The PDK used here is ASAP7 with modified .lib files: the timing, capacitance and power values were changed, while the .lef, .gds and wire RC files are unchanged. All results below are for the modified .lib, and differ from what the original PDK gives.

**src/rtl/traffic_lamp_guard.sv**
```systemverilog
// traffic_lamp_guard: safety stage between the traffic light controller and
// the lamp drivers. It registers the controller's NS/EW {R,Y,G} lamp codes and
// passes them through. It also checks for illegal codes, conflicting greens and
// bad yellow sequencing. On a violation it latches a fault code and drives a
// failsafe red pattern until fault_clr is asserted.
// Build option: define TRAFFIC_GUARD_FLASH_EN to make the failsafe red flash
// (FLASH_HALF cycles on, FLASH_HALF off). Without it, red is held steady.
module traffic_lamp_guard #(
  parameter int MIN_YEL    = 2,
  parameter int FLASH_HALF = 4
) (
  input  logic       clk,
  input  logic       rst,
  input  logic [2:0] ns_in,
  input  logic [2:0] ew_in,
  input  logic       fault_clr,
  output logic [2:0] ns_lamp,
  output logic [2:0] ew_lamp,
  output logic       fault,
  output logic [2:0] fault_code
);

  localparam logic [2:0] RED = 3'b100;
  localparam logic [2:0] YEL = 3'b010;
  localparam logic [2:0] GRN = 3'b001;
  localparam int         YW  = $clog2(MIN_YEL + 1);
  localparam logic [YW-1:0] MIN_YEL_C = YW'(MIN_YEL);

  typedef enum logic [1:0] {ST_INIT, ST_RUN, ST_FAULT} state_e;

  state_e      state_q, state_d;
  logic [2:0]  ns_lamp_q, ns_lamp_d, ew_lamp_q, ew_lamp_d;
  logic        fault_q, fault_d;
  logic [2:0]  code_q, code_d;
  logic [YW-1:0] ns_ycnt_q, ns_ycnt_d, ew_ycnt_q, ew_ycnt_d;
  logic [2:0]  viol_code;
  logic [2:0]  fault_pat;

  function automatic logic onehot3(input logic [2:0] v);
    return (v == 3'b001) || (v == 3'b010) || (v == 3'b100);
  endfunction

  function automatic logic [YW-1:0] ycnt_next(input logic [2:0] lamp,
                                              input logic [YW-1:0] cnt);
    if (lamp != YEL)        return '0;
    else if (cnt == MIN_YEL_C) return cnt;
    else                    return cnt + 1'b1;
  endfunction

  // Violation check on the incoming codes against the currently driven lamps.
  always_comb begin
    logic ill, conflict, skip, short_y;
    ill      = !onehot3(ns_in) || !onehot3(ew_in);
    conflict = (ns_in != RED) && (ew_in != RED);
    skip     = (ns_lamp_q == GRN && ns_in == RED) ||
               (ew_lamp_q == GRN && ew_in == RED);
    short_y  = (ns_lamp_q == YEL && ns_in == RED && ns_ycnt_q < MIN_YEL_C) ||
               (ew_lamp_q == YEL && ew_in == RED && ew_ycnt_q < MIN_YEL_C);
    // The lowest code wins when several checks fire, including across directions.
    if (ill)           viol_code = 3'd1;
    else if (conflict) viol_code = 3'd2;
    else if (skip)     viol_code = 3'd3;
    else if (short_y)  viol_code = 3'd4;
    else               viol_code = 3'd0;
  end

`ifdef TRAFFIC_GUARD_FLASH_EN
  localparam int FW = (FLASH_HALF > 1) ? $clog2(FLASH_HALF) : 1;
  localparam logic [FW-1:0] FLASH_LAST = FW'(FLASH_HALF - 1);

  logic [FW-1:0] flash_cnt_q, flash_cnt_d;
  logic          flash_on_q, flash_on_d;

  // Flash timer: runs only in FAULT and restarts in the on phase when the fault is cleared.
  always_comb begin
    flash_cnt_d = flash_cnt_q;
    flash_on_d  = flash_on_q;
    if (state_q == ST_FAULT) begin
      if (fault_clr) begin
        flash_cnt_d = '0;
        flash_on_d  = 1'b1;
      end else if (flash_cnt_q == FLASH_LAST) begin
        flash_cnt_d = '0;
        flash_on_d  = !flash_on_q;
      end else begin
        flash_cnt_d = flash_cnt_q + 1'b1;
      end
    end
  end

  // Flash timer registers.
  always_ff @(posedge clk or negedge rst) begin
    if (!rst) begin
      flash_cnt_q <= '0;
      flash_on_q  <= 1'b1;
    end else begin
      flash_cnt_q <= flash_cnt_d;
      flash_on_q  <= flash_on_d;
    end
  end

  assign fault_pat = flash_on_d ? RED : 3'b000;
`else
  assign fault_pat = RED;
`endif

  // Next-state and lamp logic for the INIT / RUN / FAULT controller.
  always_comb begin
    // NOTE: every signal gets a default first, so no path can infer a latch.
    state_d   = state_q;
    ns_lamp_d = ns_lamp_q;
    ew_lamp_d = ew_lamp_q;
    fault_d   = fault_q;
    code_d    = code_q;
    ns_ycnt_d = ns_ycnt_q;
    ew_ycnt_d = ew_ycnt_q;
    unique case (state_q)
      ST_INIT: begin
        ns_lamp_d = RED;
        ew_lamp_d = RED;
        fault_d   = 1'b0;
        code_d    = '0;
        ns_ycnt_d = '0;
        ew_ycnt_d = '0;
        if (ns_in == RED && ew_in == RED) state_d = ST_RUN;
      end
      ST_RUN: begin
        if (viol_code != 3'd0) begin
          // The faulty value is never driven. Failsafe starts in the on phase.
          state_d   = ST_FAULT;
          ns_lamp_d = RED;
          ew_lamp_d = RED;
          fault_d   = 1'b1;
          code_d    = viol_code;
        end else begin
          ns_lamp_d = ns_in;
          ew_lamp_d = ew_in;
          ns_ycnt_d = ycnt_next(ns_in, ns_ycnt_q);
          ew_ycnt_d = ycnt_next(ew_in, ew_ycnt_q);
        end
      end
      ST_FAULT: begin
        if (fault_clr) begin
          state_d   = ST_INIT;
          ns_lamp_d = RED;
          ew_lamp_d = RED;
          fault_d   = 1'b0;
          code_d    = '0;
        end else begin
          ns_lamp_d = fault_pat;
          ew_lamp_d = fault_pat;
        end
      end
      default: state_d = ST_INIT;
    endcase
  end

  // State and output registers.
  // NOTE: async active-low reset drives every output register to its safe value
  // without waiting for a clock edge.
  always_ff @(posedge clk or negedge rst) begin
    if (!rst) begin
      state_q   <= ST_INIT;
      ns_lamp_q <= RED;
      ew_lamp_q <= RED;
      fault_q   <= 1'b0;
      code_q    <= '0;
      ns_ycnt_q <= '0;
      ew_ycnt_q <= '0;
    end else begin
      // NOTE: sequential state uses non-blocking assignments only.
      state_q   <= state_d;
      ns_lamp_q <= ns_lamp_d;
      ew_lamp_q <= ew_lamp_d;
      fault_q   <= fault_d;
      code_q    <= code_d;
      ns_ycnt_q <= ns_ycnt_d;
      ew_ycnt_q <= ew_ycnt_d;
    end
  end

  assign ns_lamp    = ns_lamp_q;
  assign ew_lamp    = ew_lamp_q;
  assign fault      = fault_q;
  assign fault_code = code_q;

endmodule

```
**config.mk**
```make
export PLATFORM = asap7
export DESIGN_NAME = traffic_lamp_guard
export DESIGN_NICKNAME = d
export VERILOG_FILES = /design/src/rtl/traffic_lamp_guard.sv
export SDC_FILE = /design/constraint.sdc
export NUM_CORES = 1
export LEC_CHECK = 0
export BUFFER_PORTS_ARGS = -buffer_cell BUFx3_ASAP7_75t_R
export CAP_MARGIN = 20
export CORE_ASPECT_RATIO = 1.75
export CORE_MARGIN = 1
export CORE_UTILIZATION = 50
export CORNER = WC
export DETAILED_ROUTE_END_ITERATION = 12
export PLACE_DENSITY = 0.81
export SETUP_SLACK_MARGIN = 40.0
export SYNTH_ARGS = -nofsm -noshare
export SYNTH_HDL_FRONTEND = slang
export SYNTH_SLANG_ARGS = --single-unit
export WC_NLDM_LIB_FILES = /design/modified/asap7sc7p5t_AO_RVT_SS_nldm_211120.lib /design/modified/asap7sc7p5t_INVBUF_RVT_SS_nldm_220122.lib /design/modified/asap7sc7p5t_OA_RVT_SS_nldm_211120.lib /design/modified/asap7sc7p5t_SIMPLE_RVT_SS_nldm_211120.lib /design/modified/asap7sc7p5t_SEQ_RVT_SS_nldm_220123.lib
```
**constraint.sdc**
```tcl
# times in ps, capacitances in fF
create_clock -name clk -period 340 [get_ports clk]
set_input_delay 51 -clock clk [delete_from_list [all_inputs] [get_ports clk]]
set_output_delay 51 -clock clk [all_outputs]
set_load 1 [all_outputs]
```
**asap7_excerpts/config.mk**
```make
# From asap7/config.mk (excerpt)
# The design's config.mk overrides what is set with ?=.
export DONT_USE_CELLS          = *x1p*_ASAP7* *xp*_ASAP7*
export DONT_USE_CELLS          += SDF* ICG*
export IO_PLACER_H             ?= M4
export IO_PLACER_V             ?= M5
export PLACE_DENSITY ?= 0.60
export MIN_ROUTING_LAYER       ?= M2
export MIN_CLK_ROUTING_LAYER   ?= M4
export MAX_ROUTING_LAYER       ?= M7
```
**asap7_excerpts/tech.lef**
```lef
# From asap7/lef/asap7_tech_1x_201209.lef (excerpt)
LAYER M1
  TYPE ROUTING ;
  DIRECTION VERTICAL ;
  PITCH 0.036 ;
  WIDTH 0.018 ;
END M1
LAYER M2
  TYPE ROUTING ;
  DIRECTION HORIZONTAL ;
  WIDTH 0.018 ;
  PITCH 0.045 0.036 ;
END M2
LAYER M3
  TYPE ROUTING ;
  DIRECTION VERTICAL ;
  PITCH 0.036 ;
  WIDTH 0.018 ;
END M3
LAYER M4
  TYPE ROUTING ;
  DIRECTION HORIZONTAL ;
  PITCH 0.048 ;
  WIDTH 0.024 ;
END M4
LAYER M5
  TYPE ROUTING ;
  DIRECTION VERTICAL ;
  PITCH 0.048 ;
  WIDTH 0.024 ;
END M5
LAYER M6
  TYPE ROUTING ;
  DIRECTION HORIZONTAL ;
  PITCH 0.064 ;
  WIDTH 0.032 ;
END M6
LAYER M7
  TYPE ROUTING ;
  DIRECTION VERTICAL ;
  PITCH 0.064 ;
  WIDTH 0.032 ;
  TYPE ROUTING ;
  DIRECTION VERTICAL ;
END M7
# From asap7/lef/asap7sc7p5t_28_R_1x_220121a.lef (excerpt)
SITE asap7sc7p5t
  CLASS CORE ;
  SIZE 0.054 BY 0.270 ;
END asap7sc7p5t
```
**asap7_excerpts/setRC.tcl**
```tcl
# From asap7/setRC.tcl (excerpt)
# kohm/um and fF/um, for estimates until the routed wires are extracted.
set_layer_rc -layer M2 -resistance 4.62311E-02 -capacitance 1.84542E-01
set_layer_rc -layer M3 -resistance 3.63251E-02 -capacitance 1.53955E-01
set_layer_rc -layer M4 -resistance 2.03083E-02 -capacitance 1.89434E-01
set_layer_rc -layer M5 -resistance 1.93005E-02 -capacitance 1.71593E-01
set_layer_rc -layer M6 -resistance 1.18619E-02 -capacitance 1.76146E-01
set_layer_rc -layer M7 -resistance 1.25311E-02 -capacitance 1.47030E-01
set_wire_rc -signal -resistance 3.23151E-02 -capacitance 1.73323E-01
set_wire_rc -clock -resistance 5.13971E-02 -capacitance 1.44549E-01
```
**asap7_excerpts/modified/cells.lib**
```liberty
/* Modified .lib (not the original ASAP7 values) */
/* Excerpt of the modified library that the flow read. Cells: for some kinds of gate, the type with
   the most total area after synthesis (run 1). It also covers part of the worst setup path after
   layout (run 1). Delay tables are given for some arcs of that path, cut to the rows and columns
   near its slews and loads. Of an arc's conditions, only those that set its delay on the path are
   kept. The other tables are samples, cut to their first index points. All files have the units and
   conditions of the first. Other cells, attributes and tables are omitted. */
/* /design/modified/asap7sc7p5t_AO_RVT_SS_nldm_211120.lib (modified) */
library (asap7sc7p5t_AO_RVT_SS_nldm_211120) {
  delay_model : table_lookup;
  capacitive_load_unit (1,ff);
  leakage_power_unit : "1pW";
  time_unit : "1ps";
  voltage_unit : "1V";
  nom_voltage : 0.63;
  lu_table_template (delay_template_7x7_x1) {
    variable_1 : input_net_transition;
    variable_2 : total_output_net_capacitance;
  }
  power_lut_template (power_template_7x7_x1) {
    variable_1 : input_transition_time;
    variable_2 : total_output_net_capacitance;
  }
  cell (AO31x2_ASAP7_75t_R) {
    area : 0.23328;
    pin (Y) {
      direction : output;
      function : "(A1 * A2 * A3) + (B)";
      timing () {
        related_pin : "A3";
        timing_sense : positive_unate;
        timing_type : combinational;
        cell_fall (delay_template_7x7_x1) {
          index_1 ("10, 20");
          index_2 ("1.44, 2.88");
          values ( \
            "23.1166, 26.5696", \
            "25.0353, 28.4833" \
          );
        }
      }
    }
    pin (A1) {
      direction : input;
      capacitance : 1.47578;
    }
    pin (A2) {
      direction : input;
      capacitance : 1.37118;
    }
    pin (A3) {
      direction : input;
      capacitance : 1.35775;
    }
    pin (B) {
      direction : input;
      capacitance : 1.23728;
    }
  }
  cell (AOI22x1_ASAP7_75t_R) {
    area : 0.1458;
    leakage_power () {
      value : 6383.82;
    }
    pin (Y) {
      direction : output;
      function : "(!A1 * !B1) + (!A1 * !B2) + (!A2 * !B1) + (!A2 * !B2)";
      internal_power () {
        related_pin : "B2";
        when : "(!A1 * !A2 * B1)";
        rise_power (power_template_7x7_x1) {
          index_1 ("5, 10");
          index_2 ("0.72, 1.44, 2.88");
          values ( \
            "0.501902, 0.505189, 0.5079", \
            "0.494952, 0.499322, 0.504556" \
          );
        }
      }
    }
    pin (A1) {
      direction : input;
      capacitance : 1.42222;
    }
    pin (A2) {
      direction : input;
      capacitance : 1.61581;
    }
    pin (B1) {
      direction : input;
      capacitance : 1.29762;
    }
    pin (B2) {
      direction : input;
      capacitance : 1.49522;
    }
  }
}
/* /design/modified/asap7sc7p5t_INVBUF_RVT_SS_nldm_220122.lib (modified) */
library (asap7sc7p5t_INVBUF_RVT_SS_nldm_211120) {
  lu_table_template (delay_template_7x7_x1) {
    variable_1 : input_net_transition;
    variable_2 : total_output_net_capacitance;
  }
  power_lut_template (power_template_7x7_x1) {
    variable_1 : input_transition_time;
    variable_2 : total_output_net_capacitance;
  }
  cell (BUFx3_ASAP7_75t_R) {
    area : 0.08748;
    pin (Y) {
      direction : output;
      function : "A";
      timing () {
        related_pin : "A";
        timing_sense : positive_unate;
        timing_type : combinational;
        cell_fall (delay_template_7x7_x1) {
          index_1 ("20, 40");
          index_2 ("2.88, 5.76");
          values ( \
            "27.7853, 32.4782", \
            "33.5347, 38.2453" \
          );
        }
      }
    }
    pin (A) {
      direction : input;
      capacitance : 0.646478;
    }
  }
  cell (BUFx6f_ASAP7_75t_R) {
    area : 0.1458;
    leakage_power () {
      value : 14540.3;
    }
    pin (Y) {
      direction : output;
      function : "A";
    }
    pin (A) {
      direction : input;
      capacitance : 1.23116;
    }
  }
  cell (INVx1_ASAP7_75t_R) {
    area : 0.04374;
    leakage_power () {
      value : 1534.53;
    }
    pin (Y) {
      direction : output;
      function : "!A";
      timing () {
        related_pin : "A";
        timing_sense : negative_unate;
        timing_type : combinational;
        cell_fall (delay_template_7x7_x1) {
          index_1 ("20, 40");
          index_2 ("0.72, 1.44");
          values ( \
            "12.2556, 15.8821", \
            "16.5259, 21.6508" \
          );
        }
      }
      internal_power () {
        related_pin : "A";
        rise_power (power_template_7x7_x1) {
          index_1 ("5, 10");
          index_2 ("0.72, 1.44, 2.88");
          values ( \
            "0.093002, 0.0944377, 0.0954584", \
            "0.0903435, 0.0923899, 0.093593" \
          );
        }
      }
    }
    pin (A) {
      direction : input;
      capacitance : 0.769759;
    }
  }
}
/* /design/modified/asap7sc7p5t_OA_RVT_SS_nldm_211120.lib (modified) */
library (asap7sc7p5t_OA_RVT_SS_nldm_211120) {
  lu_table_template (delay_template_7x7_x1) {
    variable_1 : input_net_transition;
    variable_2 : total_output_net_capacitance;
  }
  cell (OAI21x1_ASAP7_75t_R) {
    area : 0.11664;
    leakage_power () {
      value : 3512.95;
    }
    pin (Y) {
      direction : output;
      function : "(!A1 * !A2) + (!B)";
      timing () {
        related_pin : "B";
        timing_sense : negative_unate;
        timing_type : combinational;
        when : "(!A1 * A2)";
        cell_rise (delay_template_7x7_x1) {
          index_1 ("5, 10");
          index_2 ("0.72, 1.44");
          values ( \
            "4.42427, 5.74943", \
            "5.40113, 6.71992" \
          );
        }
      }
    }
    pin (A1) {
      direction : input;
      capacitance : 0.976828;
    }
    pin (A2) {
      direction : input;
      capacitance : 0.830649;
    }
    pin (B) {
      direction : input;
      capacitance : 1.10918;
    }
  }
}
/* /design/modified/asap7sc7p5t_SIMPLE_RVT_SS_nldm_211120.lib (modified) */
library (asap7sc7p5t_SIMPLE_RVT_SS_nldm_211120) {
  lu_table_template (delay_template_7x7_x1) {
    variable_1 : input_net_transition;
    variable_2 : total_output_net_capacitance;
  }
  cell (AND2x2_ASAP7_75t_R) {
    area : 0.08748;
    leakage_power () {
      value : 5397.72;
    }
    pin (Y) {
      direction : output;
      function : "(A * B)";
    }
    pin (A) {
      direction : input;
      capacitance : 0.425121;
    }
    pin (B) {
      direction : input;
      capacitance : 0.465869;
    }
  }
  cell (AND5x2_ASAP7_75t_R) {
    area : 0.2916;
    pin (Y) {
      direction : output;
      function : "(A * B * C * D * E)";
      timing () {
        related_pin : "E";
        timing_sense : positive_unate;
        timing_type : combinational;
        cell_fall (delay_template_7x7_x1) {
          index_1 ("20, 40, 80");
          index_2 ("5.76, 11.52, 23.04");
          values ( \
            "49.5741, 62.4235, 86.6586", \
            "56.0545, 68.7753, 93.1266", \
            "67.7758, 80.5463, 104.783" \
          );
        }
      }
    }
    pin (A) {
      direction : input;
      capacitance : 0.884273;
    }
    pin (B) {
      direction : input;
      capacitance : 0.840848;
    }
    pin (C) {
      direction : input;
      capacitance : 0.866699;
    }
    pin (D) {
      direction : input;
      capacitance : 0.837886;
    }
    pin (E) {
      direction : input;
      capacitance : 0.824666;
    }
  }
  cell (NAND3x2_ASAP7_75t_R) {
    area : 0.2916;
    leakage_power () {
      value : 4635.29;
    }
    pin (Y) {
      direction : output;
      function : "(!A) + (!B) + (!C)";
      timing () {
        related_pin : "A";
        timing_sense : negative_unate;
        timing_type : combinational;
        cell_rise (delay_template_7x7_x1) {
          index_1 ("5, 10, 20");
          index_2 ("1.44, 2.88");
          values ( \
            "13.8799, 18.6315", \
            "15.3469, 20.0499", \
            "18.5874, 23.3509" \
          );
        }
      }
    }
    pin (A) {
      direction : input;
      capacitance : 2.88667;
    }
    pin (B) {
      direction : input;
      capacitance : 2.81885;
    }
    pin (C) {
      direction : input;
      capacitance : 2.58134;
    }
  }
  cell (NOR2x1_ASAP7_75t_R) {
    area : 0.08748;
    leakage_power () {
      value : 2299.3;
    }
    pin (Y) {
      direction : output;
      function : "(!A * !B)";
      timing () {
        related_pin : "A";
        timing_sense : negative_unate;
        timing_type : combinational;
        cell_rise (delay_template_7x7_x1) {
          index_1 ("5, 10");
          index_2 ("0.72, 1.44, 2.88");
          values ( \
            "8.50627, 11.3428, 16.954", \
            "9.50185, 12.3595, 17.9937" \
          );
        }
      }
    }
    pin (A) {
      direction : input;
      capacitance : 1.13765;
    }
    pin (B) {
      direction : input;
      capacitance : 1.15634;
    }
  }
  cell (OR5x1_ASAP7_75t_R) {
    area : 0.11664;
    leakage_power () {
      value : 1178.49;
    }
    pin (Y) {
      direction : output;
      function : "(A) + (B) + (C) + (D) + (E)";
      timing () {
        related_pin : "E";
        timing_sense : positive_unate;
        timing_type : combinational;
        cell_fall (delay_template_7x7_x1) {
          index_1 ("5, 10, 20");
          index_2 ("1.44, 2.88, 5.76");
          values ( \
            "77.7301, 88.9244, 106.953", \
            "78.8959, 90.0949, 108.141", \
            "80.7947, 91.9709, 110.042" \
          );
        }
      }
    }
    pin (A) {
      direction : input;
      capacitance : 0.57967;
    }
    pin (B) {
      direction : input;
      capacitance : 0.521687;
    }
    pin (C) {
      direction : input;
      capacitance : 0.519833;
    }
    pin (D) {
      direction : input;
      capacitance : 0.521369;
    }
    pin (E) {
      direction : input;
      capacitance : 0.566004;
    }
  }
  cell (TIEHIx1_ASAP7_75t_R) {
    area : 0.04374;
    leakage_power () {
      value : 3.18243;
    }
    pin (H) {
      direction : output;
      function : "1";
    }
  }
}
/* /design/modified/asap7sc7p5t_SEQ_RVT_SS_nldm_220123.lib (modified) */
library (asap7sc7p5t_SEQ_RVT_SS_nldm_220123) {
  lu_table_template (delay_template_7x7) {
    variable_1 : input_net_transition;
    variable_2 : total_output_net_capacitance;
  }
  power_lut_template (passive_power_template_7x1) {
    variable_1 : input_transition_time;
  }
  cell (DFFASRHQNx1_ASAP7_75t_R) {
    area : 0.37908;
    leakage_power () {
      value : 9770.71;
    }
    pin (QN) {
      direction : output;
      function : "IQN";
      timing () {
        related_pin : "CLK";
        timing_sense : non_unate;
        timing_type : rising_edge;
        cell_rise (delay_template_7x7) {
          index_1 ("20, 40, 80");
          index_2 ("0.72, 1.44, 2.88");
          values ( \
            "51.8217, 57.0398, 65.6672", \
            "56.2649, 61.4698, 70.0954", \
            "63.2403, 68.4454, 77.0726" \
          );
        }
      }
    }
    pin (CLK) {
      direction : input;
      capacitance : 0.533798;
      internal_power () {
        when : "(!D * !RESETN * !SETN * !QN)";
        rise_power (passive_power_template_7x1) {
          index_1 ("5, 10, 20");
          values ( \
            "0.212268, 0.210696, 0.208206" \
          );
        }
      }
    }
    pin (D) {
      direction : input;
      capacitance : 0.649208;
    }
    pin (RESETN) {
      direction : input;
      capacitance : 0.865951;
    }
    pin (SETN) {
      direction : input;
      capacitance : 1.26248;
    }
    ff (IQN,IQNN) {
      clear : "!SETN";
      clocked_on : "CLK";
      next_state : "!D";
      preset : "!RESETN";
    }
  }
}
```
The following results are with the modified .lib, not the original.
* After elaboration in Yosys (flattened, before gate mapping)
Index checks and enable logic that the tools add are counted.
Word-level totals: register bits after elaboration 16, input port bits 9, word-level logic and storage cells 88
Cells by class: $add $sub $neg 2, magnitude comparators 2, eq/ne operators 24, muxes and demuxes 26, reduce and logical (&&, ||, !) cells 27
Operators with widths (count):
- $mux W3 | 8
- $mux W2 | 9
- $eq A3 B1 Y1 const B | 4
- $eq A3 B2 Y1 const B | 4
- $ne A3 B3 Y1 const B | 4
- $pmux W3 S2 | 2
- $reduce_and A3 Y1 | 4
- $pmux W3 S3 | 1
- $logic_and A1 B1 Y1 | 8
- $ne A2 B2 Y1 const B | 4
- $pmux W2 S2 | 2
- $logic_or A1 B1 Y1 | 7
- $eq A2 B2 Y1 const B | 3
- $eq A3 B3 Y1 const B | 2
- $ne A3 B2 Y1 const B | 2
- $pmux W2 S3 | 1
- $reduce_bool A3 Y1 | 2
- $add A2 B1 Y2 const B | 2
- $lt A2 B2 Y1 const B | 2
- $reduce_bool A2 Y1 | 2
- $pmux W1 S3 | 1
- $eq A2 B1 Y1 const B | 1
- $logic_not A1 Y1 | 2
- $logic_not A2 Y1 | 1
- other kinds (2) | 3

* Longest topological paths before layout
Gate-level depths: netlist (run 1).
depth in word-level cells 11, gate-level depth with buffers 7

* Least setup slack after synthesis (run 1)
Ideal clock, no wire load.
path type input port to flip-flop, from input ew_in[0], to register ew_lamp_q[2] (netlist: ew_lamp[2]), library setup time 23.7 ps, arrival time 309.6 ps, required time 316.3 ps, slack 6.7 ps, cell stages on the path 7, buffers on the path 2, path through BUFx6f -> OR2x2 -> OR5x1 -> AND5x2 -> BUFx12f -> AND2x4 -> AOI22x1
On the way: cells in the longest elaborated chain, start to end 11, elaborated cells on any way between the ends 21, classes of those cells 4 x eq/ne; 6 x mux; 11 x reduce/logical
RTL lines:
- start: declaration | RTL line 15 | input logic [2:0] ew_in,
- $eq A3 B3 Y1 | RTL line 40, 56, 58
- $logic_and A1 B1 Y1 (2 in series) | RTL line 58 | (ew_lamp_q == YEL && ew_in == RED && ew_ycnt_q < MIN_YEL_C);
- $logic_or A1 B1 Y1 | RTL line 57 | short_y = (ns_lamp_q == YEL && ns_in == RED && ns_ycnt_q < MIN_YEL_C) ||
- $mux W3 | RTL line 63 | else if (short_y) viol_code = 3'd4;
- $mux W3 | RTL line 62 | else if (skip) viol_code = 3'd3;
- $mux W3 | RTL line 61 | else if (conflict) viol_code = 3'd2;
- $mux W3 (*) | RTL line 60 | if (ill) viol_code = 3'd1;
- $reduce_bool A3 Y1 (*) | RTL line 128 | if (viol_code != 3'd0) begin
- $mux W3 (*) | RTL line 128
- $pmux W3 S2 (*) | RTL line 117 | unique case (state_q)
- end signal: assignment | RTL line 174 | ew_lamp_q <= ew_lamp_d;
- end: declaration | RTL line 32 | logic [2:0] ns_lamp_q, ns_lamp_d, ew_lamp_q, ew_lamp_d;
Every way passes the cells marked *; elsewhere a longest branch is shown, timed or not. A chain may end at the register's enable or synchronous reset.

* Worst setup path after layout (run 1)
from register ns_ycnt_q[1], to register ew_ycnt_q[1]
On the way: cells in the longest elaborated chain, start to end 10
RTL lines:
- start: declaration | RTL line 35 | logic [YW-1:0] ns_ycnt_q, ns_ycnt_d, ew_ycnt_q, ew_ycnt_d;
- start signal: assignment | RTL line 177 | ns_ycnt_q <= ns_ycnt_d;
- $lt A2 B2 Y1 | RTL line 57
- $logic_and A1 B1 Y1 | RTL line 57
- $logic_or A1 B1 Y1 | RTL line 57
- $mux W3 | RTL line 63
- $mux W3 | RTL line 62
- $mux W3 | RTL line 61
- $mux W3 | RTL line 60
- $reduce_bool A3 Y1 | RTL line 128
- $ne A2 B2 Y1 (no source line)
- $reduce_and A3 Y1 (no source line)
- end signal: assignment | RTL line 178 | ew_ycnt_q <= ew_ycnt_d;
- end: declaration | RTL line 35
No other way between the ends.

* The excerpt's cells in the synthesized netlist (run 1)
Cells by type:
- DFFASRHQNx1 | count 16, area of all instances 6.065 um^2
- INVx1 | count 19, area of all instances 0.831 um^2
- AOI22x1 | count 5, area of all instances 0.729 um^2
- NAND3x2 | count 2, area of all instances 0.583 um^2
- OAI21x1 | count 4, area of all instances 0.467 um^2
- NOR2x1 | count 5, area of all instances 0.437 um^2
- AND2x2 | count 4, area of all instances 0.350 um^2
- OR5x1 | count 3, area of all instances 0.350 um^2
- AND5x2 | count 1, area of all instances 0.292 um^2
- BUFx6f | count 2, area of all instances 0.292 um^2
- AO31x2 | count 1, area of all instances 0.233 um^2
- TIEHIx1 | count 1, area of all instances 0.044 um^2
- other types (19) | count 44, area of all instances 4.593 um^2
- all cells | count 107, area of all instances 15.265 um^2

* Slew, load and delay along the final worst setup path (run 1)
Extracted parasitics: loads include the wires, and delays are computed at the effective capacitance, not at the whole load.
Start of the path: path type flip-flop to flip-flop, launch clock arrival 55.8 ps
Arcs:
- DFFASRHQNx1 | timing arc CLK->QN, edges rise->rise, input wire delay 0.0 ps, input transition 41.6 ps, load 2.00 fF, arc delay 65.0 ps, arrival at the output 120.8 ps
- INVx1 | timing arc A->Y, edges rise->fall, input wire delay 0.3 ps, input transition 32.3 ps, load 0.72 fF, arc delay 14.8 ps, arrival at the output 135.9 ps
- OR5x1 | timing arc E->Y, edges fall->fall, input wire delay 0.1 ps, input transition 14.5 ps, load 1.61 fF, arc delay 81.0 ps, arrival at the output 217.0 ps
- AND5x2 | timing arc E->Y, edges fall->fall, input wire delay 0.2 ps, input transition 36.1 ps, load 6.00 fF, arc delay 54.9 ps, arrival at the output 272.1 ps
- BUFx3 | timing arc A->Y, edges fall->fall, input wire delay 0.9 ps, input transition 34.3 ps, load 4.33 fF, arc delay 34.1 ps, arrival at the output 307.0 ps
- AO31x2 | timing arc A3->Y, edges fall->fall, input wire delay 0.4 ps, input transition 19.0 ps, load 1.18 fF, arc delay 24.2 ps, arrival at the output 331.6 ps
- OAI21x1 | timing arc B->Y, edges fall->rise, input wire delay 0.1 ps, input transition 9.5 ps, load 0.68 fF, arc delay 5.2 ps, arrival at the output 337.0 ps
At the end point: arrival time 337.0 ps, required time 378.2 ps, slack 41.2 ps

The following results are with the modified .lib, not the original.
==> results of run 1 <==
-- placed cells by master (no fill, tap or decap), types with 2 or more instances in the layout --
master,n
OR5x1_ASAP7_75t_R,3
BUFx2_ASAP7_75t_R,15
AND2x2_ASAP7_75t_R,4
AND3x1_ASAP7_75t_R,2
DFFASRHQNx1_ASAP7_75t_R,16
AO21x1_ASAP7_75t_R,5
OR2x2_ASAP7_75t_R,3
TIEHIx1_ASAP7_75t_R,16
NAND3x2_ASAP7_75t_R,2
OA21x2_ASAP7_75t_R,2
AND4x1_ASAP7_75t_R,3
AO32x1_ASAP7_75t_R,6
INVx1_ASAP7_75t_R,19
NOR2x1_ASAP7_75t_R,5
NAND2x1_ASAP7_75t_R,6
AOI22x1_ASAP7_75t_R,5
OAI21x1_ASAP7_75t_R,4
OR3x1_ASAP7_75t_R,2
BUFx3_ASAP7_75t_R,22
OR4x1_ASAP7_75t_R,2
-- kinds of logic after synthesis --
family	after synthesis	synth area share, %
and+or+nand+nor	35	25.7
AOI/OAI and AO/OA	29	23.0
buffers and inverters	26	11.3
DFF	16	39.7
other	1	0.287
-- state kept, by name (all words and copies together) (netlist names) --
signal / flops
fault_code: 3
ns_lamp: 3
ew_ycnt_q: 2
fault: 1
state_q: 2
ew_lamp: 3
ns_ycnt_q: 2
-- layout make-up --
type                       count  share of cell area (%)
sequential                    16                    30.8
multi-input combinational     64                    37.8
tie                           16                    3.55
timing repair buffer          34                    14.2
tap                           52                    7.70
clock buffer                   4                    1.70
inverter                      19                    4.22
-- worst paths after layout --
check,depth (start not counted),start,slack (ps),to
max,6,ns_ycnt_q[1],41,ew_ycnt_q[1]
min,1,rst,3,ew_ycnt_q[1]
max reg2reg,6,ns_ycnt_q[1],41,ew_ycnt_q[1]
min reg2reg,1,ew_ycnt_q[0],56,ew_ycnt_q[1]
max in group asynchronous,1,rst,298,ns_lamp[2]
min in group clk,3,fault_clr,25,state_q[1]
-- worst max-delay path: cells and delay by family (launching register included) --
family	cells	cell delay [ps]
flip-flops	1	65
AO/OA/AOI/OAI	2	29
AND/OR/NAND/NOR	2	136
buffers and inverters	2	49
-- repair_timing --
item	4_1_cts	5_1_grt
endpoints found under the setup margin	13	6
setup buffers	3	1
gates resized for setup	2	0
pin swaps	2	2
-- where the power goes --
group | switching, W | total, W | leakage, nW | internal [W]
Combinational | 0.00000969 | 0.0000179 | 418 | 0.00000777
Clock | 0.0000163 | 0.0000314 | 12.1 | 0.0000151
Sequential | 0.00000119 | 0.0000280 | 77.1 | 0.0000267
-- through the flow --
| stage | power, W | setup slack [ps] | util, % | cells |
|---|---|---|---|---|
| 2_1_floorplan | 0.0000425 | 23.4 | - | 122 |
| 3_3_place_gp | 0.0000462 | 10.3 | 66.1 | 197 |
| 3_5_place_dp | 0.0000464 | 4.24 | 66.1 | 197 |
| 4_1_cts | 0.0000772 | 36.8 | 68.1 | 204 |
| 5_1_grt | 0.0000792 | 36.9 | 68.4 | 205 |
| 6_report | 0.0000773 | 41.2 | 68.4 | 205 |
-- layer usage --
layer	GRT usage, %	share of wire [%]	vias up
M4	2.87	8.3	14
M6	0	0	0
M1	-	-	450
M5	2.67	3.2	0
M2	11.1	27	661
M7	0	0	-
M3	17.5	61	61
==> impl_summary.log, run 1 <==
INFO  metric fin_hold_ws = 2.68 ps
INFO  metric ffs_latches_synth = 16
INFO  metric hpwl = 261 um
INFO  metric filler_cell_count = around 170
INFO  metric drv_cap = 0
INFO  metric final_layout_size_suffix_gt1_share = 35.3%
INFO  metric critPathMaxStageDelay = 81 ps
INFO  metric grt_first_pass_wirelength = 508 um
INFO  metric clk_latency = 57 ps
INFO  metric max_freq = 3350 MHz
INFO  metric powerDensity = 3920 mW/mm2
INFO  metric worst-endpoint-arrival = 337 ps
INFO  metric register_area = a little over 6 um2
INFO  metric irDropWorstVdd = 1.33 mV
INFO  metric critical_path_class = register to register
INFO  metric m3WireLength = 190 um
INFO  metric timing.final.max_slew_violations = 0
INFO  metric globalplace.congestion = 0.539
INFO  metric overflow = 0
INFO  metric track_usage = 7.21%
INFO  metric outcome = completed
INFO  metric min_period = 299 ps
INFO  metric cts_max_path_buffers = 2
INFO  metric dr_wl_m4 = 26 um
INFO  metric placement.cell_area = 19.0 um2
INFO  metric clk_transition_reported_paths = 44 ps
INFO  metric slew_headroom = 76.1%
INFO  metric synth_cells = 107
INFO  metric drc_errors = 0
INFO  metric ys_dominant_reg_cell = DFFASRHQNx1_ASAP7_75t_R
INFO  metric drt_initial_violations = 13
INFO  metric via_count_of_the_first_global_routing_pass = 1183
INFO  metric cts_inserted_buffers = 3
INFO  metric die-area = 57.5 um2
INFO  metric multi_input_comb_area = 7.45 um2
INFO  metric final_hold_viol_count = 0
INFO  metric asyncSetResetFlopFracSynth = 100%
INFO  metric synth_common_cells = 19 x INVx1_ASAP7_75t_R, 16 x DFFASRHQNx1_ASAP7_75t_R, 6 x AO21x1_ASAP7_75t_R, 6 x AO32x1_ASAP7_75t_R, 6 x NAND2x1_ASAP7_75t_R
INFO  metric final-setup-viol-count = 0
INFO  metric critPathSlowestCell = OR5x1_ASAP7_75t_R
INFO  metric synth_top_area_share = 39.7%
INFO  metric leakage = 507 nW
INFO  metric design.final.nets = approximately 160
INFO  metric post-route-period-util = between 80 and 90%
INFO  metric design_area_final = slightly below 20 um2
INFO  metric largest_net_degree_at_the_start_of_global_routing = 17
INFO  metric yosys.cell_types.count = 31
INFO  metric ctsRootBufferMaster = BUFx2_ASAP7_75t_R
INFO  metric m2Wirelength = 86 um
INFO  metric synth_area = 15.3 um2
INFO  metric mean_post_synth_cell_area = 0.143 um2
INFO  metric die-height = 9.31 um
INFO  metric ant_nets = 0
INFO  metric top_count_cell_post_synth = INVx1_ASAP7_75t_R
INFO  metric floorplan.initialDensity = around 53%
INFO  metric drt_pre_antenna_iters = 2
INFO  metric fp-row-count = 26
INFO  metric post_drt_wl_per_cell = 1.53 um
INFO  metric clock_sinks = 16
INFO  metric peak_fanout_along_the_critical_path = 8
INFO  metric setup.worst_path.end_class = register
INFO  metric synth-warning-count = 1
INFO  metric ioPinCount = 19
INFO  metric synth-seq-area-share = 39.7%
INFO  metric die_width = 6.18 um
INFO  metric n_antenna_cell = 0
INFO  metric rsz_0062_raised_after_global_routing = yes
INFO  metric clock-skew-final = between 5 and 6 ps
INFO  metric clock_tree.htree_level_count = 1
INFO  metric vias = 1186
INFO  metric wirelength = approximately 310 um
INFO  metric hold_path_class = primary input to async pin
INFO  metric critical_path_required = 378 ps
INFO  metric numPortBuffers = 18
INFO  metric setup_tns = 0 ps
INFO  metric tightest_slew = between 70 and 80 ps
INFO  metric cts.hold.buffers_added = 0
INFO  metric worst_setup_path_start_kind = register
INFO  metric detail_route.vias_per_cell = 5.79
INFO  metric ys_top_cells_by_area = DFFASRHQNx1_ASAP7_75t_R 40%, INVx1_ASAP7_75t_R 5.4%, AOI22x1_ASAP7_75t_R 4.8%
INFO  metric design.core.area = 28.8 um2
INFO  metric cts_tree = built
INFO  metric synth_largest_area_cell = DFFASRHQNx1_ASAP7_75t_R
INFO  metric area_growth = 29.0%
INFO  metric cells_traversed_along_the_worst_timing_path = INVx1 -> OR5x1 -> AND5x2 -> BUFx3 -> AO31x2 -> OAI21x1
Note: power is estimated with default switching activity, not from simulation.
==> run 2: changes to the inputs <==
Settings changed: CORE_UTILIZATION 50 to 54, PLACE_DENSITY 0.81 to 0.83.
Clock period 340 ps to 330 ps, I/O delays scaled along.
The following results are with the modified .lib, not the original.
==> run 2 against run 1 <==
Net effect:
- clock skew fell by 0.27 ps
- core utilization rose by 7.1 points
- total power fell by 3.5%
- count of clock-buffer cells in the layout is 1 lower
==> impl_summary.log, run 2 (synthesized netlist as in run 1, its figures left out) <==
INFO  metric crit-reg2reg-launch = ew_ycnt_q[1]
INFO  metric final_layout_size_suffix_gt1_share = 37.2%
INFO  metric final_hold_viol_count = 0
INFO  metric cts_tree = built
INFO  metric post-route-period-util = 92.9%
INFO  metric vias = 1164
INFO  metric clk_transition_reported_paths = 39 ps
INFO  metric fp-row-count = 25
INFO  metric cts_max_path_buffers = 2
INFO  metric post_place_worst_slack = -11.1 ps
INFO  metric numPortBuffers = 18
INFO  metric ctsRootBufferMaster = BUFx2_ASAP7_75t_R
INFO  metric hold_path_class = primary input to async pin
INFO  metric wirelength = roughly 310 um
INFO  metric die-area = 54.4 um2
INFO  metric globalplace.congestion = 0.513
INFO  metric n_antenna_cell = 0
INFO  metric critical_path_class = register to register
INFO  metric worst_setup_path_start_kind = register
INFO  metric grt_first_pass_wirelength = 511 um
INFO  metric rr_worst_depth = 6
INFO  metric worst-endpoint-arrival = 361 ps
INFO  metric ant_nets = 0
INFO  metric final_cell_mix = 21 x BUFx3_ASAP7_75t_R, 18 x INVx1_ASAP7_75t_R, 16 x BUFx2_ASAP7_75t_R, 16 x DFFASRHQNx1_ASAP7_75t_R, 16 x TIEHIx1_ASAP7_75t_R
INFO  metric tightest_slew = 88.2 ps
INFO  metric setup.worst_path.end_class = register
INFO  metric worstReg2RegEnd = fault_code[2]
INFO  metric ioPinCount = 19
INFO  metric powerDensity = 3710 mW/mm2
INFO  metric area_growth = 31.5%
INFO  metric clk_latency = approximately 55 ps
INFO  metric placement.cell_area = ~19 um2
INFO  metric overflow = 0
INFO  metric placed_cells_incl_taps = 198
INFO  metric worst_slack = between 20 and 25 ps
INFO  metric critical_path_required = 384 ps
INFO  metric min_period = ~300 ps
INFO  metric post_drt_wl_per_cell = 1.50 um
INFO  metric setup_tns = 0 ps
INFO  metric final-setup-viol-count = 0
INFO  metric reg2reg_slack = 23 ps
INFO  metric design.final.nets = between 150 and 200
INFO  metric outcome = completed
INFO  metric largest_net_degree_at_the_start_of_global_routing = 17
INFO  metric peak_fanout_along_the_critical_path = 5
INFO  metric die-height = 9.03 um
INFO  metric clock-skew-final = 5.41 ps
INFO  metric final_cell_count_no_fill = 206
INFO  metric hpwl = 258 um
INFO  metric max_freq = 3260 MHz
INFO  metric drv_cap = 0
INFO  metric floorplan.initialDensity = 57.4%
INFO  metric via_count_of_the_first_global_routing_pass = 1160
INFO  metric die_width = about 6 um
INFO  metric clock_tree.htree_level_count = 1
INFO  metric design_area_final = 20.1 um2
INFO  metric filler_cell_count = 133
INFO  metric design.core.area = 26.6 um2
INFO  metric finalCoreUtilization = about three quarters
INFO  metric clock_sinks = 16
INFO  metric track_usage = under 10%
INFO  metric detail_route.vias_per_cell = 5.65
INFO  metric most_common_cell_after_layout_fill_and_taps_aside = BUFx3_ASAP7_75t_R
INFO  metric rsz_0062_raised_after_global_routing = yes
INFO  metric timing.final.max_slew_violations = 0
INFO  metric drt_initial_violations = 17
INFO  metric drt_pre_antenna_iters = 4
INFO  metric slew_headroom = 72.4%
INFO  metric irDropWorstVdd = 1.80 mV
INFO  metric cts_inserted_buffers = 3
INFO  metric drc_errors = 0
INFO  metric leakage = around 540 nW
[run 2: cell count changes in the layout (fill, tap and decap cells not counted)]
cell and change:
INVx1_ASAP7_75t_R -1, BUFx3_ASAP7_75t_R -1, BUFx6f_ASAP7_75t_R +3, BUFx2_ASAP7_75t_R +1, INVx2_ASAP7_75t_R +1
[run 2: final cells by class]
class                      count  area [um2]  area share [%]
tie                           16       0.700            3.49
timing repair buffer          38        3.34            16.6
clock buffer                   3       0.219            1.09
multi-input combinational     64        7.45            37.1
sequential                    16        6.07            30.2
tap                           50        1.46            7.26
inverter                      19       0.846            4.21
[run 2: how the worst max path moves through the flow]
stage / from / to / slack [ps] / cells past startpoint
2_1_floorplan: ew_in[1] / ew_lamp[2] / 15 / 7
3_3_place_gp: ns_in[0] / ns_ycnt_q[1] / -4 / 7
3_5_place_dp: ns_in[0] / ns_ycnt_q[1] / -11 / 7
4_1_cts: ew_ycnt_q[1] / fault_code[2] / 24 / 6
5_1_grt: ew_ycnt_q[1] / fault_code[0] / 15 / 6
6_report: ew_ycnt_q[1] / fault_code[2] / 23 / 6
[run 2: where the power goes]
group          total [W]  internal (W)  switching (W)  leakage (nW)
Combinational  0.0000203    0.00000963      0.0000103           457
Clock          0.0000254    0.00000992      0.0000154          7.27
Sequential     0.0000289     0.0000276     0.00000121          77.1
[run 2: timing repair]
item	4_1_cts	5_1_grt
endpoints found under the setup margin	12	16
setup buffers	4	1
resized for setup	6	0
hold buffers	0	0
pin swaps	7	3
[run 2: stage by stage]
step	power (W)	hold WS [ps]
after global placement	0.0000481	57.9
after floorplan	0.0000438	22.1
after CTS	0.0000746	5.34
final	0.0000746	4.06
after global routing	0.0000765	3.50
after detailed placement	0.0000484	59.3
[run 2: worst max-delay path: stages (launching register included)]
cell and delay [ps]:
DFFASRHQNx1_ASAP7_75t_R 67, INVx2_ASAP7_75t_R 15, OR5x1_ASAP7_75t_R 83, AND5x2_ASAP7_75t_R 53, BUFx3_ASAP7_75t_R 28, AO21x1_ASAP7_75t_R 26, AO32x1_ASAP7_75t_R 34
[run 2: metal layers]
metal  routed length (um)  global-route usage, %  vias up
M1                      -                      -      457
M2                     87                   12.9      620
M3                    187                   18.7       74
M4                     25                   2.01       13
M5                     10                   2.24        0
M6                      0                      0        0
M7                      0                      0        -
==> run 3: changes to the inputs <==
Settings changed: ABC_AREA set to 1.
The following results are with the modified .lib, not the original.
==> run 3 against run 2 <==
Net effect:
- synthesized cell count grew 11%
- highest routed layer unchanged
- clock power shrank 2%
- global-route usage shrank 0.39 points
==> impl_summary.log, run 3 <==
INFO  metric outcome = completed
INFO  metric crit-reg2reg-launch = ns_lamp[0]
INFO  metric largest_net_degree_at_the_start_of_global_routing = 17
INFO  metric internal_power_contribution = 0.0000408 W
INFO  metric top_count_cell_post_synth = INVx1_ASAP7_75t_R
INFO  metric most_common_cell_after_layout_fill_and_taps_aside = INVx1_ASAP7_75t_R
INFO  metric overflow = 0
INFO  metric worstReg2RegEnd = ns_lamp[2]
INFO  metric final_cell_mix = 20 x INVx1_ASAP7_75t_R, 18 x BUFx3_ASAP7_75t_R, 17 x OAI21x1_ASAP7_75t_R, 16 x DFFASRHQNx1_ASAP7_75t_R, 16 x TIEHIx1_ASAP7_75t_R
INFO  metric leakage = 477 nW
INFO  metric register_area = 6.07 um2
INFO  metric die_width = 6.12 um
INFO  metric synth_fa_ha_area_share = 0%
INFO  metric cts_tree = built
INFO  metric synth-seq-area-share = between 30% and 40%
INFO  metric die-area = roughly 56 um2
INFO  metric peak_fanout_along_the_critical_path = 7
INFO  metric cts.hold.buffers_added = 0
INFO  metric wirelength = 306 um
INFO  metric use_m4 = 2.12%
INFO  metric design.core.area = roughly 28 um2
INFO  metric worst-endpoint-arrival = 308 ps
INFO  metric detail_route.vias_per_cell = about 5.6
INFO  metric dominant_combinational_cell_family_by_area_after_synthesis = simple AND/OR/NAND/NOR gates
INFO  metric final_hold_viol_count = 0
INFO  metric synth-warning-count = 1
INFO  metric n_antenna_cell = 0
INFO  metric setup_tns = 0 ps
INFO  metric powerDensity = 3290 mW/mm2
INFO  metric ctsRootBufferMaster = BUFx2_ASAP7_75t_R
INFO  metric mean_post_synth_cell_area = roughly 0.13 um2
INFO  metric fp-row-count = 26
INFO  metric number_of_buffers_inserted_by_post_cts_setup_repair = 0
INFO  metric grt_first_pass_wirelength = 507 um
INFO  metric final-setup-viol-count = 0
INFO  metric clk_latency = 55 ps
INFO  metric rr_worst_depth = 7
INFO  metric total_power = 0.0000658 W
INFO  metric pwr-share-clk = ~38%
INFO  metric grt-busiest-layer = M3
INFO  metric post_synth_and_or_nand_nor_area_fraction = 28.3%
INFO  metric cells_traversed_along_the_worst_timing_path = INVx2 -> NAND3x1 -> OAI22x1 -> NOR2x2 -> AND2x4 -> NAND2x2 -> OA21x2
INFO  metric switching_share = 37.2%
INFO  metric clock_tree.htree_level_count = 1
INFO  metric rsz_0062_raised_after_global_routing = no
INFO  metric grt_util_m3 = 16.0%
INFO  metric cts_max_path_buffers = 2
INFO  metric critical_path_class = register to register
INFO  metric cts.repair.resized = 0
INFO  metric design.final.nets = 166
INFO  metric max_freq = about 3700 MHz
INFO  metric floorplan.initialDensity = between 50 and 60%
INFO  metric clk_transition_reported_paths = 39 ps
INFO  metric drt_initial_violations = 6
INFO  metric synth_top_area_share = around 38%
INFO  metric irDropWorstVdd = 1.52 mV
INFO  metric drv_cap = 0
INFO  metric synth-xor-area-share = 0%
INFO  metric reg2reg_slack = 62 ps
INFO  metric ys_dominant_reg_cell = DFFASRHQNx1_ASAP7_75t_R
INFO  metric ant_nets = 0
INFO  metric hold_path_class = primary input to async pin
INFO  metric ffs_latches_synth = 16
INFO  metric multi_input_comb_area = 8.37 um2
INFO  metric track_usage = 7.17%
INFO  metric post_drt_wl_per_cell = 1.48 um
INFO  metric area_growth = 24.8%
INFO  metric synth_common_cells = 20 x INVx1_ASAP7_75t_R, 17 x OAI21x1_ASAP7_75t_R, 16 x DFFASRHQNx1_ASAP7_75t_R, 10 x NOR2x1_ASAP7_75t_R
INFO  metric slew_headroom = between 70 and 80%
INFO  metric worst_setup_path_start_kind = register
INFO  metric sequential_power_share = 40.3%
INFO  metric synth_compound_gate_area_share = 23.9%
INFO  metric setup.worst_path.end_class = register
INFO  metric ioPinCount = 19
INFO  metric vias = 1164
INFO  metric clock_sinks = 16
INFO  metric numPortBuffers = 18
INFO  metric filler_cell_count = 158
INFO  metric synth_largest_area_cell = DFFASRHQNx1_ASAP7_75t_R
INFO  metric cts_inserted_buffers = 3
INFO  metric post-route-period-util = between 80% and 90%
INFO  metric asyncSetResetFlopFracSynth = between 90% and 100%
INFO  metric die-height = around 9 um
INFO  metric critical_path_required = 370 ps
INFO  metric via_count_of_the_first_global_routing_pass = 1171
INFO  metric synth_cells = 119
INFO  metric critPathSlowestCell = DFFASRHQNx1_ASAP7_75t_R
INFO  metric share_comb_of_total_power = a little over a fifth
INFO  metric drt_pre_antenna_iters = 2
INFO  metric timing.final.max_slew_violations = 0
INFO  metric synth_area = 16.0 um2
INFO  metric final_layout_size_suffix_gt1_share = between 20% and 30%
INFO  metric net-switching-power = 0.0000245 W
INFO  metric hpwl = 261 um
INFO  metric ys_top_cells_by_area = DFFASRHQNx1_ASAP7_75t_R 38%, OAI21x1_ASAP7_75t_R 12%, OAI22x1_ASAP7_75t_R 6.4%
INFO  metric min_period = 268 ps
INFO  metric tightest_slew = 79.6 ps
INFO  metric yosys.cell_types.count = 25
INFO  metric globalplace.congestion = 0.539
INFO  metric critPathMaxStageDelay = 76 ps
INFO  metric drc_errors = 0
INFO  metric clock-skew-final = 5.03 ps
INFO  metric grt_use_m2 = 12.5%
## run 3: changes by cell type in the layout (fill, tap and decap cells not counted), sizes merged, moves of 3 or more
cell	previous run	this run
OAI22	1	7
AND2	5	1
NAND2	6	11
AOI22	5	0
BUF	41	22
NOR2	5	13
INV	19	30
AO32	6	0
OAI21	4	17
OR2	3	0
AO21	6	2
## run 3: per-stage QoR
stage | setup slack (ps) | cell area, um2 | cells | hold slack (ps) | utilization [%]
floorplan | 71.2 | 16.7 | 134 | 22.1 | -
global placement | 55.3 | 19.8 | 204 | 49.7 | 69.5
detailed placement | 51.4 | 19.8 | 204 | 50.1 | 69.5
CTS | 62.8 | 20.0 | 207 | 4.91 | 70.3
global route | 53.8 | 20.0 | 207 | 3.27 | 70.3
finish | 62.4 | 20.0 | 207 | 4.16 | 70.3
## run 3: worst max-delay path by stage
stage / cells after the start / to / start
after floorplan: 5 / ew_ycnt_q[1] / state_q[1]
after global placement: 9 / ns_lamp[2] / ns_in[0]
after detailed placement: 9 / ew_lamp[2] / ns_in[0]
final: 7 / ns_lamp[2] / ns_lamp[0]
after CTS: 7 / ew_lamp[2] / ns_lamp[0]
after global routing: 7 / ns_lamp[2] / ew_lamp[0]
## run 3: power by group through the flow
| stage | clock [W] | sequential (W) | combinational [W] |
|---|---|---|---|
| after floorplan | 0 | 0.0000274 | 0.00000847 |
| after global placement | 0 | 0.0000274 | 0.0000140 |
| after detailed placement | 0 | 0.0000274 | 0.0000142 |
| after CTS | 0.0000251 | 0.0000265 | 0.0000143 |
| after global routing | 0.0000266 | 0.0000265 | 0.0000150 |
| final | 0.0000249 | 0.0000265 | 0.0000143 |
## run 3: layout make-up
cell class	count	area share, %
multi-input combinational	71	41.9
sequential	16	30.3
timing repair buffer	19	8.24
tap	52	7.59
inverter	30	7.37
tie	16	3.50
clock buffer	3	1.09
## run 3: routing by layer
| layer | share of wire (%) | wire (um) |
|---|---|---|
| M7 | 0 | 0 |
| M6 | 0 | 0 |
| M5 | 6.2 | 19 |
| M4 | 9.5 | 29 |
| M3 | 56 | 170 |
| M2 | 28 | 86 |
## run 3: cells by family (layout without fill, tap and decap cells)
group	count (synthesis)	count (layout)
other	1	16
buffers and inverters	31	52
DFF	16	16
AOI/OAI and AO/OA	32	32
and+or+nand+nor	39	39
## run 3: critical path: cells and delay by family, from the launching register on
kind,cells,cell delay (ps)
AO/OA/AOI/OAI,2,46
buffers and inverters,1,26
flip-flops,1,76
AND/OR/NAND/NOR,4,101
